### src/rtl/pipe_stall_ctrl.sv
// rtl/pipe_stall_ctrl.sv - load-use / imem-wait stall controller with ID-stage forwarding selects
module pipe_stall_ctrl #(
    parameter int TIMEOUT = 255,
    parameter int CNT_W   = 16
) (
    input  logic             clock,
    input  logic             resetn,
    input  logic [4:0]       id_rs,
    input  logic [4:0]       id_rt,
    input  logic             id_use_rs,
    input  logic             id_use_rt,
    input  logic             ex_wreg,
    input  logic             ex_m2reg,
    input  logic [4:0]       ex_rn,
    input  logic             mem_wreg,
    input  logic             mem_m2reg,
    input  logic [4:0]       mem_rn,
    input  logic             imem_ready,
    output logic             wpcir,
    output logic             id_bubble,
    output logic [1:0]       fwda,
    output logic [1:0]       fwdb,
    output logic             imem_timeout,
    output logic [CNT_W-1:0] stall_cnt
);

    localparam int WC_W = $clog2(TIMEOUT + 1);

    typedef enum logic [1:0] {RUN, LSTALL, IWAIT} state_t;

    state_t          state;
    state_t          state_nxt;
    logic [WC_W-1:0] wait_cnt;
    logic            lu;
    logic            iw;

    assign lu = ex_wreg & ex_m2reg & (ex_rn != 5'd0) &
                ((id_use_rs & (ex_rn == id_rs)) | (id_use_rt & (ex_rn == id_rt)));
    assign iw = ~imem_ready;

    // EX ALU results beat MEM; loads still in EX cannot forward and are covered by lu.
    function automatic logic [1:0] fwd_sel(input logic [4:0] r,
                                           input logic ewreg, input logic em2reg,
                                           input logic [4:0] ern,
                                           input logic mwreg, input logic mm2reg,
                                           input logic [4:0] mrn);
        if (ewreg && !em2reg && ern == r && ern != 5'd0)
            return 2'd1;
        else if (mwreg && mrn == r && mrn != 5'd0)
            return mm2reg ? 2'd3 : 2'd2;
        else
            return 2'd0;
    endfunction

    assign fwda = fwd_sel(id_rs, ex_wreg, ex_m2reg, ex_rn, mem_wreg, mem_m2reg, mem_rn);
    assign fwdb = fwd_sel(id_rt, ex_wreg, ex_m2reg, ex_rn, mem_wreg, mem_m2reg, mem_rn);

    always_comb begin
        wpcir     = 1'b0;
        state_nxt = RUN;
        case (state)
            RUN: begin
                if (lu) begin
                    wpcir     = 1'b1;
                    state_nxt = LSTALL;
                end else if (iw) begin
                    wpcir     = 1'b1;
                    state_nxt = IWAIT;
                end
            end
            LSTALL: begin
                if (iw) begin
                    wpcir     = 1'b1;
                    state_nxt = IWAIT;
                end
            end
            IWAIT: begin
                if (iw) begin
                    wpcir     = 1'b1;
                    state_nxt = IWAIT;
                end else if (lu) begin
                    wpcir     = 1'b1;
                    state_nxt = LSTALL;
                end
            end
            default: state_nxt = RUN;
        endcase
    end

    assign id_bubble = wpcir;

    always_ff @(posedge clock or negedge resetn) begin
        if (!resetn) begin
            state        <= RUN;
            wait_cnt     <= '0;
            imem_timeout <= 1'b0;
            stall_cnt    <= '0;
        end else begin
            state <= state_nxt;
            if (state == IWAIT && iw) begin
                if (wait_cnt != WC_W'(TIMEOUT))
                    wait_cnt <= wait_cnt + 1'b1;
                if (wait_cnt >= WC_W'(TIMEOUT - 1))
                    imem_timeout <= 1'b1;
            end else begin
                wait_cnt <= '0;
            end
            if (wpcir && stall_cnt != {CNT_W{1'b1}})
                stall_cnt <= stall_cnt + 1'b1;
        end
    end

endmodule

### config.mk
export PLATFORM = asap7
export DESIGN_NAME = pipe_stall_ctrl
export DESIGN_NICKNAME = d
export VERILOG_FILES = /design/src/rtl/pipe_stall_ctrl.sv
export SDC_FILE = /design/constraint.sdc
export NUM_CORES = 1
export LEC_CHECK = 0
export ABC_AREA = 0
export BUFFER_PORTS_ARGS = -buffer_cell BUFx2_ASAP7_75t_R
export CAP_MARGIN = 20
export CORE_MARGIN = 1.5
export CORE_UTILIZATION = 25
export CORNER = WC
export CTS_CLUSTER_DIAMETER = 15
export CTS_CLUSTER_SIZE = 8
export DETAILED_ROUTE_END_ITERATION = 16
export SETUP_SLACK_MARGIN = 30.0
export SLEW_MARGIN = 20
export SYNTH_ARGS = -nofsm -noshare
export SYNTH_HDL_FRONTEND = slang
export SYNTH_SLANG_ARGS = --single-unit
### constraint.sdc
# times in ps, capacitances in fF
create_clock -name clock -period 1311 [get_ports clock]
set_clock_uncertainty 5 [all_clocks]
set_input_delay 327.75 -clock clock [delete_from_list [all_inputs] [get_ports clock]]
set_output_delay 327.75 -clock clock [all_outputs]
set_load 2 [all_outputs]
* Word level (Yosys, flattened, before mapping) *
Index checks and enable logic that the tools add are counted.
Widths: inputs -> output; s select.

word-level totals
  register bits = 27
  latch bits = 0
  memory bits (writable) = 0
  ROM bits = 0
  word-level logic and storage cells = 56
  memories = 0

cells by class
  add/subtract/negate cells = 2
  multiply operators = 0
  div/mod/pow operators = 0
  order comparisons = 1
  equality and inequality tests = 9
  shift-type cells = 0
  mux-type cells = 17
  bitwise operators = 7
  reductions and logical operators = 16

operators by type and width
  cell                   count
  $eq 5x5->1             4
  $add 16x1->16 const B  1
  $mux 8                 2
  $ne 16x16->1 const B   1
  $mux 2                 7
  $logic_and 1x1->1      11
  $reduce_bool 5->1      2
  $add 8x1->8 const B    1
  $ge 8x8->1 const B     1
  $ne 8x8->1 const B     1
  $mux 1                 6
  $pmux 2 s3             1
  $and 1x1->1            5
  $pmux 1 s3             1
  $eq 2x1->1 const B     1
  $eq 2x2->1 const B     1
  $logic_not 2->1        1
  $ne 2x1->1 const B     1
  $reduce_and 2->1       1
  $logic_not 1->1        1
  $not 1->1              1
  $or 1x1->1             1

* Longest topological paths before layout *
Gate-level depths: netlist of the first run.

  word-level depth = 8
  gate-level depth with buffers = 7
  depth with buffers taken out = 6

* Least setup slack after synthesis of the first run *
No wires, ideal clock.

  kind = input -> output
  from = in ex_rn[4]
  to = out wpcir
  data arrival time = 582.2 ps
  setup slack = 396.0 ps
  stages on the path = 6
  buffers on the path = 2
  cells stage by stage = XNOR2x2 > AND5x2 > AO32x1 > AO21x1 > BUFx6f > BUFx2

between the ends
  cells in the longest elaborated chain, start to end = 7
  elaborated cells between the ends (all ways) = 12
  classes of those cells = 2 x eq/ne; 4 x mux; 5 x bitwise; 1 x reduce/logical

ends and longest elaborated chain
  what             RTL line  RTL
  start, declared  14        input logic [4:0] ex_rn,
  $eq 5x5->1       38        ((id_use_rs & (ex_rn == id_rs)) | (id_use_rt & (ex_rn == id_rt)));
  $and 1x1->1      38
  $or 1x1->1       38
  $and 1x1->1 *    37        assign lu = ex_wreg & ex_m2reg & (ex_rn != 5'd0) &
  $mux 1           81        end else if (lu) begin
  $mux 1           78        if (iw) begin
  $pmux 1 s3 *     61        case (state)
  end, declared    19        output logic wpcir,

Every way passes the cells marked *; elsewhere a longest branch is shown, timed or not.

* Final worst setup path of the first run *
Ends and elaborated chain as after synthesis.

==> results of run 1 <==
-- logic make-up after synthesis --
group                  synth area share [%]
AND/OR/NAND/NOR                        23.5
AO/OA/AOI/OAI                          14.3
buffers and inverters                  5.97
XOR/XNOR                               17.3
flip-flops                             38.8
other                                 0.166
-- power groups by stage --
stage	clock [mW]	combinational (mW)	sequential (mW)
floorplan	0	0.0165	0.0234
global placement	0	0.0235	0.0240
detailed placement	0	0.0236	0.0240
CTS	0.0103	0.0237	0.0236
global route	0.0109	0.0245	0.0239
finish	0.0101	0.0232	0.0236
-- critical path, stage by stage --
cell                 delay, ps
BUFx2_ASAP7_75t_R           29
XNOR2x2_ASAP7_75t_R         45
AND5x2_ASAP7_75t_R          61
AO32x1_ASAP7_75t_R          53
AO21x1_ASAP7_75t_R          87
BUFx2_ASAP7_75t_R           61
-- per-stage QoR --
stage | power, mW | instances | hold WS, ps
after detailed placement | 0.0476 | 326 | 81.4
after global placement | 0.0475 | 326 | 81.2
final | 0.0569 | 330 | 78.8
after CTS | 0.0576 | 330 | 78.9
after floorplan | 0.0399 | 206 | 75.3
after global routing | 0.0593 | 330 | 80.9
-- worst min path at each step --
stage,to,start,slack (ps),cells after the start
final,wait_cnt[7],wait_cnt[7],79,1
after global routing,wait_cnt[7],wait_cnt[7],81,1
after CTS,wait_cnt[7],wait_cnt[7],79,1
after detailed placement,wait_cnt[7],wait_cnt[7],81,1
after global placement,wait_cnt[7],wait_cnt[7],81,1
after floorplan,wait_cnt[7],wait_cnt[7],75,1
-- area by class of cell --
class,count,area [sq um]
multi-input combinational,121,14.5
clock buffer,4,0.423
tap,74,2.16
tie,27,1.18
timing repair buffer,51,3.72
fill,500,69.1
sequential,27,10.2
inverter,26,1.14
-- placed cells by master (no fill, tap or decap), drive strengths merged, types with 7 or more instances in the layout --
cell / instances
BUF: 55
NOR2: 10
TIEHI: 27
AND4: 7
AND2: 8
OA21: 7
INV: 26
XNOR2: 27
DFFASRHQN: 27
OR3: 8
AND3: 9
-- sequential cells by signal (all words and copies together) (netlist names) --
| name | cells |
|---|---|
| stall_cnt | 16 |
| wait_cnt | 8 |
| state | 2 |
| imem_timeout | 1 |
-- per-layer routing --
| layer | global-route usage [%] | vias to the layer above |
|---|---|---|
| M1 | - | 725 |
| M2 | 8.26 | 1030 |
| M3 | 6.11 | 100 |
| M4 | 1.95 | 12 |
| M5 | 1.57 | 0 |
| M6 | 0 | 0 |
| M7 | 0 | - |
==> impl_metrics.py, run 1 <==
metrics = {
    "pwr": {
        "pwr_density_cell_nw_per_um2": 1700,
        "p_sw_uw": 20.5,
        "static-leakage-power_nw": 311,
        "share_of_total_power_consumed_by_net_switching_pct": 36.1,
        "internal_power_uw": 36.1,
        "power.sequential.fraction_pct": 41.4,
        "power.ir.vdd_worst_mv": 0.460,
        "share_of_power_burned_in_the_clock_network_pct": 17.8,
        "combPwrFrac_pct": 40.8,
    },
    "floorplan": {
        "core-area_sq_um": 102,
        "boundaryPins": 52,
        "fp-row-count": 37,
        "die_width_um": 13.3,
        "die_area_sq_um": 176,
        "floorplan.initialDensity_pct": 25.7,
        "die_height_um": 13.3,
    },
    "drt": {
        "first_pass_iters": 3,
        "first_iter_violations": 34,
        "routed_via_density": 5.66,
        "route.layer.m2.wl_um": 226,
        "ant_nets": 0,
        "dr.max_layer_used": "M5",
        "wl_m3_um": 225,
        "m4_length_um": 67,
        "drcViolationCount": 0,
        "wire_per_inst_um": 1.63,
        "totalWireLength_um": 539,
        "vias": 1867,
    },
    "setup_path": {
        "end_kind": "primary output",
        "timing_worst_setup_path_type": "input pin to primary output",
        "reg2reg_depth": 6,
        "worst_ep_required_time_ps": 978,
        "critPathArrivalTime_ps": 667,
        "crit_path_max_fanout": 11,
        "critical_path.endpoint": "wpcir",
        "startpoint": "ex_rn[4]",
        "reg_to_reg_slack_setup_ps": 827,
        "rr_startpoint": "stall_cnt[2]",
        "critical_path.reg2reg.endpoint": "stall_cnt[4]",
        "start_kind": "input pin",
    },
    "yosys": {
        "yosysSeqAreaShare_pct": 38.8,
        "synth_async_sr_flop_share_pct": 100,
        "synth_cell_type_count": 33,
        "ys_seq_elements": 27,
        "area_share_of_the_leading_cell_type_in_the_synthesized_netlist_pct": 38.8,
        "netlist_instances": 180,
        "synthesis.area_per_instance_sq_um": 0.147,
        "yosysWarningCount": 1,
        "yosys-top-cells-count": "DFFASRHQNx1_ASAP7_75t_R, INVx1_ASAP7_75t_R, XNOR2x2_ASAP7_75t_R, AND3x1_ASAP7_75t_R, NOR2x1_ASAP7_75t_R",
        "synth.most_common_cell": "DFFASRHQNx1_ASAP7_75t_R",
        "post-synth-top-area-cell": "DFFASRHQNx1_ASAP7_75t_R",
        "synthesis.area_sq_um": 26.4,
        "main_flop_type_after_synthesis": "DFFASRHQNx1_ASAP7_75t_R",
        "synthTopCellsByArea": "DFFASRHQNx1_ASAP7_75t_R, XNOR2x2_ASAP7_75t_R, INVx1_ASAP7_75t_R",
    },
    "timing": {
        "report.final.slew_viol_count": 0,
        "period_needed_ps": 1000,
        "final.setup.tns_ps": 0,
        "fmax_ghz": 1.00,
        "finalCritPeriodShare_pct": 76.3,
        "worst_setup_margin_ps": 311,
        "report.final.hold_viol_count": 0,
        "max_slew.worst_pin.slew_ps": 186,
        "rsz_0062_raised_after_global_routing": "no",
        "worst_slew_margin_rel_pct": 42.0,
        "setup_viol": 0,
    },
    "global_routing": {
        "first_pass_grt_wire_length_um": 850,
        "grt_start_max_net_pins": 28,
        "global_router_s_overall_resource_usage_pct": 3.61,
        "grt_pass1_vias": 1751,
        "globalRouteOverflowTotal": 0,
    },
    "clock_network": {
        "cts_tree": "done",
        "number_of_buffers_inserted_by_hold_repair_at_cts": 0,
        "postCtsSetupBuffers": 0,
        "path_clk_slew_ps": 72,
        "clock-root-buffer": "BUFx2_ASAP7_75t_R",
        "cts_num_sinks": 27,
        "htreeDepth": 1,
        "max-clock-path-buffers": 2,
        "clk-insertion-delay-late_ps": 77,
        "clock_buffers_created_by_tritoncts": 3,
        "post_cts.resized_instances": 0,
    },
    "final_layout": {
        "post-route-util_pct": 32.6,
        "antenna_cells_inserted": 0,
        "design.final.nets": 286,
        "post-route-cell-area_sq_um": 33.4,
        "drive_above_1_share_pct": 41.0,
        "area_growth_pct": 26.5,
    },
    "place": {
        "place.port_buffers": 51,
        "place_ws_ps": 310,
        "gp_routability_congestion": 0.537,
        "place_area_sq_um": 33.0,
        "detailed_placer_s_ending_hpwl_um": 458,
    },
    "run_status": {
        "status": "completed",
    },
    "min_path": {
        "hold_path.class": "flop to flop",
    },
    "job": {
        "cap_viol_max_count": 0,
    },
}
Power figures use the tool's default switching activity.
==> inputs of run 2 (changes only) <==
Settings changed: ABC_AREA 0 to 1.
Clock period 1311 ps to 1050 ps, I/O delays scaled along.
==> impl_metrics.py, run 2 <==
metrics = {
    "run_status": {
        "status": "completed",
    },
    "pwr": {
        "static-leakage-power_nw": 420,
        "post-layout-total-power_uw": 60.7,
        "pwr_density_cell_nw_per_um2": 1500,
        "power.ir.vdd_worst_mv": 0.732,
    },
    "setup_path": {
        "crit_slowest_cell": "XNOR2x2_ASAP7_75t_R",
        "start_kind": "input pin",
        "critical_path_cell_by_cell": "BUFx2 > XNOR2x2 > NAND3x2 > NOR3x1 > OAI21x1 > NAND2x2 > BUFx2",
        "critPathArrivalTime_ps": 545,
        "most_used_cell_cp": "BUFx2_ASAP7_75t_R",
        "rr_startpoint": "stall_cnt[0]",
        "timing_worst_setup_path_type": "input pin to primary output",
        "worst_ep_required_time_ps": 783,
        "startpoint": "ex_rn[4]",
        "crit_path_max_incr_delay_ps": 66,
        "end_kind": "primary output",
        "crit_path_max_fanout": 5,
    },
    "yosys": {
        "area_share_of_the_leading_cell_type_in_the_synthesized_netlist_pct": 30.7,
        "synth_comb_area_leader": "simple AND/OR/NAND/NOR gates",
        "synth_cell_type_count": 36,
        "synthesis.area_sq_um": 33.3,
        "synth_async_sr_flop_share_pct": 100,
        "netlist_instances": 234,
        "yosys-top-cells-count": "OAI21x1_ASAP7_75t_R, XOR2x2_ASAP7_75t_R, INVx1_ASAP7_75t_R, DFFASRHQNx1_ASAP7_75t_R, NOR2x1_ASAP7_75t_R",
        "yosysWarningCount": 1,
        "synthesis.area_per_instance_sq_um": 0.142,
        "main_flop_type_after_synthesis": "DFFASRHQNx1_ASAP7_75t_R",
        "synth-adder-area-share_pct": 0,
        "synthTopCellsByArea": "DFFASRHQNx1_ASAP7_75t_R, XOR2x2_ASAP7_75t_R, OAI21x1_ASAP7_75t_R",
        "post-synth-top-area-cell": "DFFASRHQNx1_ASAP7_75t_R",
        "yosysSeqAreaShare_pct": 30.7,
        "post_synth_xor_area_fraction_pct": 20.9,
        "ys_seq_elements": 27,
        "post_synth_and_or_nand_nor_area_fraction_pct": 22.6,
        "synth-compound-area-share_pct": 17.7,
    },
    "global_routing": {
        "grt_start_max_net_pins": 28,
        "grt_pass1_vias": 2104,
        "global_router_s_overall_resource_usage_pct": 3.63,
        "first_pass_grt_wire_length_mm": 1.02,
        "globalRouteOverflowTotal": 0,
    },
    "timing": {
        "setup_viol": 0,
        "max_slew.worst_pin.slew_ps": 189,
        "report.final.hold_viol_count": 0,
        "period_needed_ps": 812,
        "finalCritPeriodShare_pct": 77.3,
        "fmax_ghz": 1.23,
        "finalHoldWorstSlack_ps": 78.1,
        "worst_slew_margin_rel_pct": 40.8,
        "report.final.slew_viol_count": 0,
        "rsz_0062_raised_after_global_routing": "no",
        "worst_setup_margin_ps": 238,
        "final.setup.tns_ps": 0,
    },
    "floorplan": {
        "die_width_um": 14.5,
        "floorplan.initialDensity_pct": 25.6,
        "die_height_um": 14.5,
        "core-area_sq_um": 130,
        "die_area_sq_um": 212,
        "boundaryPins": 52,
        "fp-row-count": 42,
    },
    "final_layout": {
        "area_growth_pct": 21.8,
        "mostFrequentLayoutCells": "BUFx2_ASAP7_75t_R, XOR2x2_ASAP7_75t_R, OAI21x1_ASAP7_75t_R",
        "max_flop_register": "stall_cnt",
        "post-route-util_pct": 31.1,
        "drive_above_1_share_pct": 40.1,
        "largestRegisters": "stall_cnt: 16 flops, wait_cnt: 8 flops, state: 2 flops",
        "design.final.nets": 342,
        "post-route-cell-area_sq_um": 40.6,
        "antenna_cells_inserted": 0,
        "largest_register_ff_count": 16,
        "layout.filler_cells": 609,
        "final_common_cell": "BUFx2_ASAP7_75t_R",
        "layout.cells.non_filler": 396,
    },
    "drt": {
        "wl_m3_um": 274,
        "totalWireLength_um": 619,
        "routed_via_density": 5.39,
        "first_pass_iters": 2,
        "vias": 2136,
        "drcViolationCount": 0,
        "ant_nets": 0,
        "wire_per_inst_um": 1.56,
        "m4_length_um": 58,
        "first_iter_violations": 20,
        "route.layer.m2.wl_um": 265,
    },
    "clock_network": {
        "path_clk_slew_ps": 46,
        "htreeDepth": 1,
        "post_cts.resized_instances": 0,
        "clock-root-buffer": "BUFx4_ASAP7_75t_R",
        "postCtsSetupBuffers": 0,
        "clock_buffers_created_by_tritoncts": 3,
        "cts_num_sinks": 27,
        "max-clock-path-buffers": 2,
        "number_of_buffers_inserted_by_hold_repair_at_cts": 0,
        "cts_tree": "done",
        "clk-insertion-delay-late_ps": 81,
    },
    "place": {
        "post-place-cells": 390,
        "gp_routability_congestion": 0.523,
        "place_area_sq_um": 40.0,
        "detailed_placer_s_ending_hpwl_um": 506,
        "place.port_buffers": 51,
        "place_ws_ps": 234,
    },
    "job": {
        "cap_viol_max_count": 0,
    },
    "min_path": {
        "hold_start": "imem_timeout",
        "hold_path.class": "flop to flop",
    },
}
[run 2: cell types whose count changed in the layout (fill, tap and decap cells not counted), moves of 5 or more]
cell / previous run / this run
XOR2x2_ASAP7_75t_R: 1 / 33
OR3x1_ASAP7_75t_R: 8 / 2
AND4x1_ASAP7_75t_R: 6 / 1
XNOR2x2_ASAP7_75t_R: 22 / 5
NOR2x1_ASAP7_75t_R: 9 / 21
AND3x1_ASAP7_75t_R: 9 / 2
OAI21x1_ASAP7_75t_R: 3 / 33
AO21x1_ASAP7_75t_R: 6 / 11
NAND2x1_ASAP7_75t_R: 5 / 12
[run 2: layer usage]
layer | vias up | part of all wire (%) | global-route usage [%]
M1 | 857 | - | -
M2 | 1171 | 43 | 8.14
M3 | 90 | 44 | 6.81
M4 | 18 | 9.4 | 1.57
M5 | 0 | 3.2 | 1.24
M6 | 0 | 0 | 0
M7 | - | 0 | 0
[run 2: layout make-up]
| class | instances | area, sq um | share of cell area (%) |
|---|---|---|---|
| Sequential cell | 27 | 10.2 | 25.2 |
| Clock buffer | 3 | 0.306 | 0.754 |
| Inverter | 39 | 1.98 | 4.88 |
| Multi-Input combinational cell | 162 | 20.4 | 50.3 |
| Tie cell | 27 | 1.18 | 2.91 |
| Timing Repair Buffer | 53 | 3.95 | 9.73 |
| Clock inverter | 1 | 0.0875 | 0.215 |
| Tap cell | 84 | 2.45 | 6.03 |
[run 2: worst paths after layout]
check                               end  slack, ps  depth (start not counted)
max                               wpcir        238                          7
min                        imem_timeout         78                          1
max reg2reg                stall_cnt[8]        525                          8
min reg2reg                imem_timeout         78                          1
max in group asynchronous  stall_cnt[1]        793                          1
min in group asynchronous  imem_timeout        203                          1
[run 2: cells by family (layout without fill, tap and decap cells)]
| group | Yosys count | after routing |
|---|---|---|
| other | 1 | 27 |
| AO/OA/AOI/OAI | 53 | 53 |
| XOR/XNOR | 43 | 43 |
| buffers and inverters | 44 | 96 |
| flip-flops | 27 | 27 |
| AND/OR/NAND/NOR | 66 | 66 |
[run 2: where the power goes]
part           switching, mW  internal, mW
clock                0.00772       0.00447
sequential           0.00294        0.0188
combinational         0.0140        0.0124
total                 0.0247        0.0356
[run 2: critical path: cells and delay by family]
kind | cells | cell delay, ps
xor gates and xnor gates | 1 | 66
AOI/OAI and AO/OA | 1 | 49
buffers and inverters | 2 | 78
and+or+nand+nor | 3 | 86
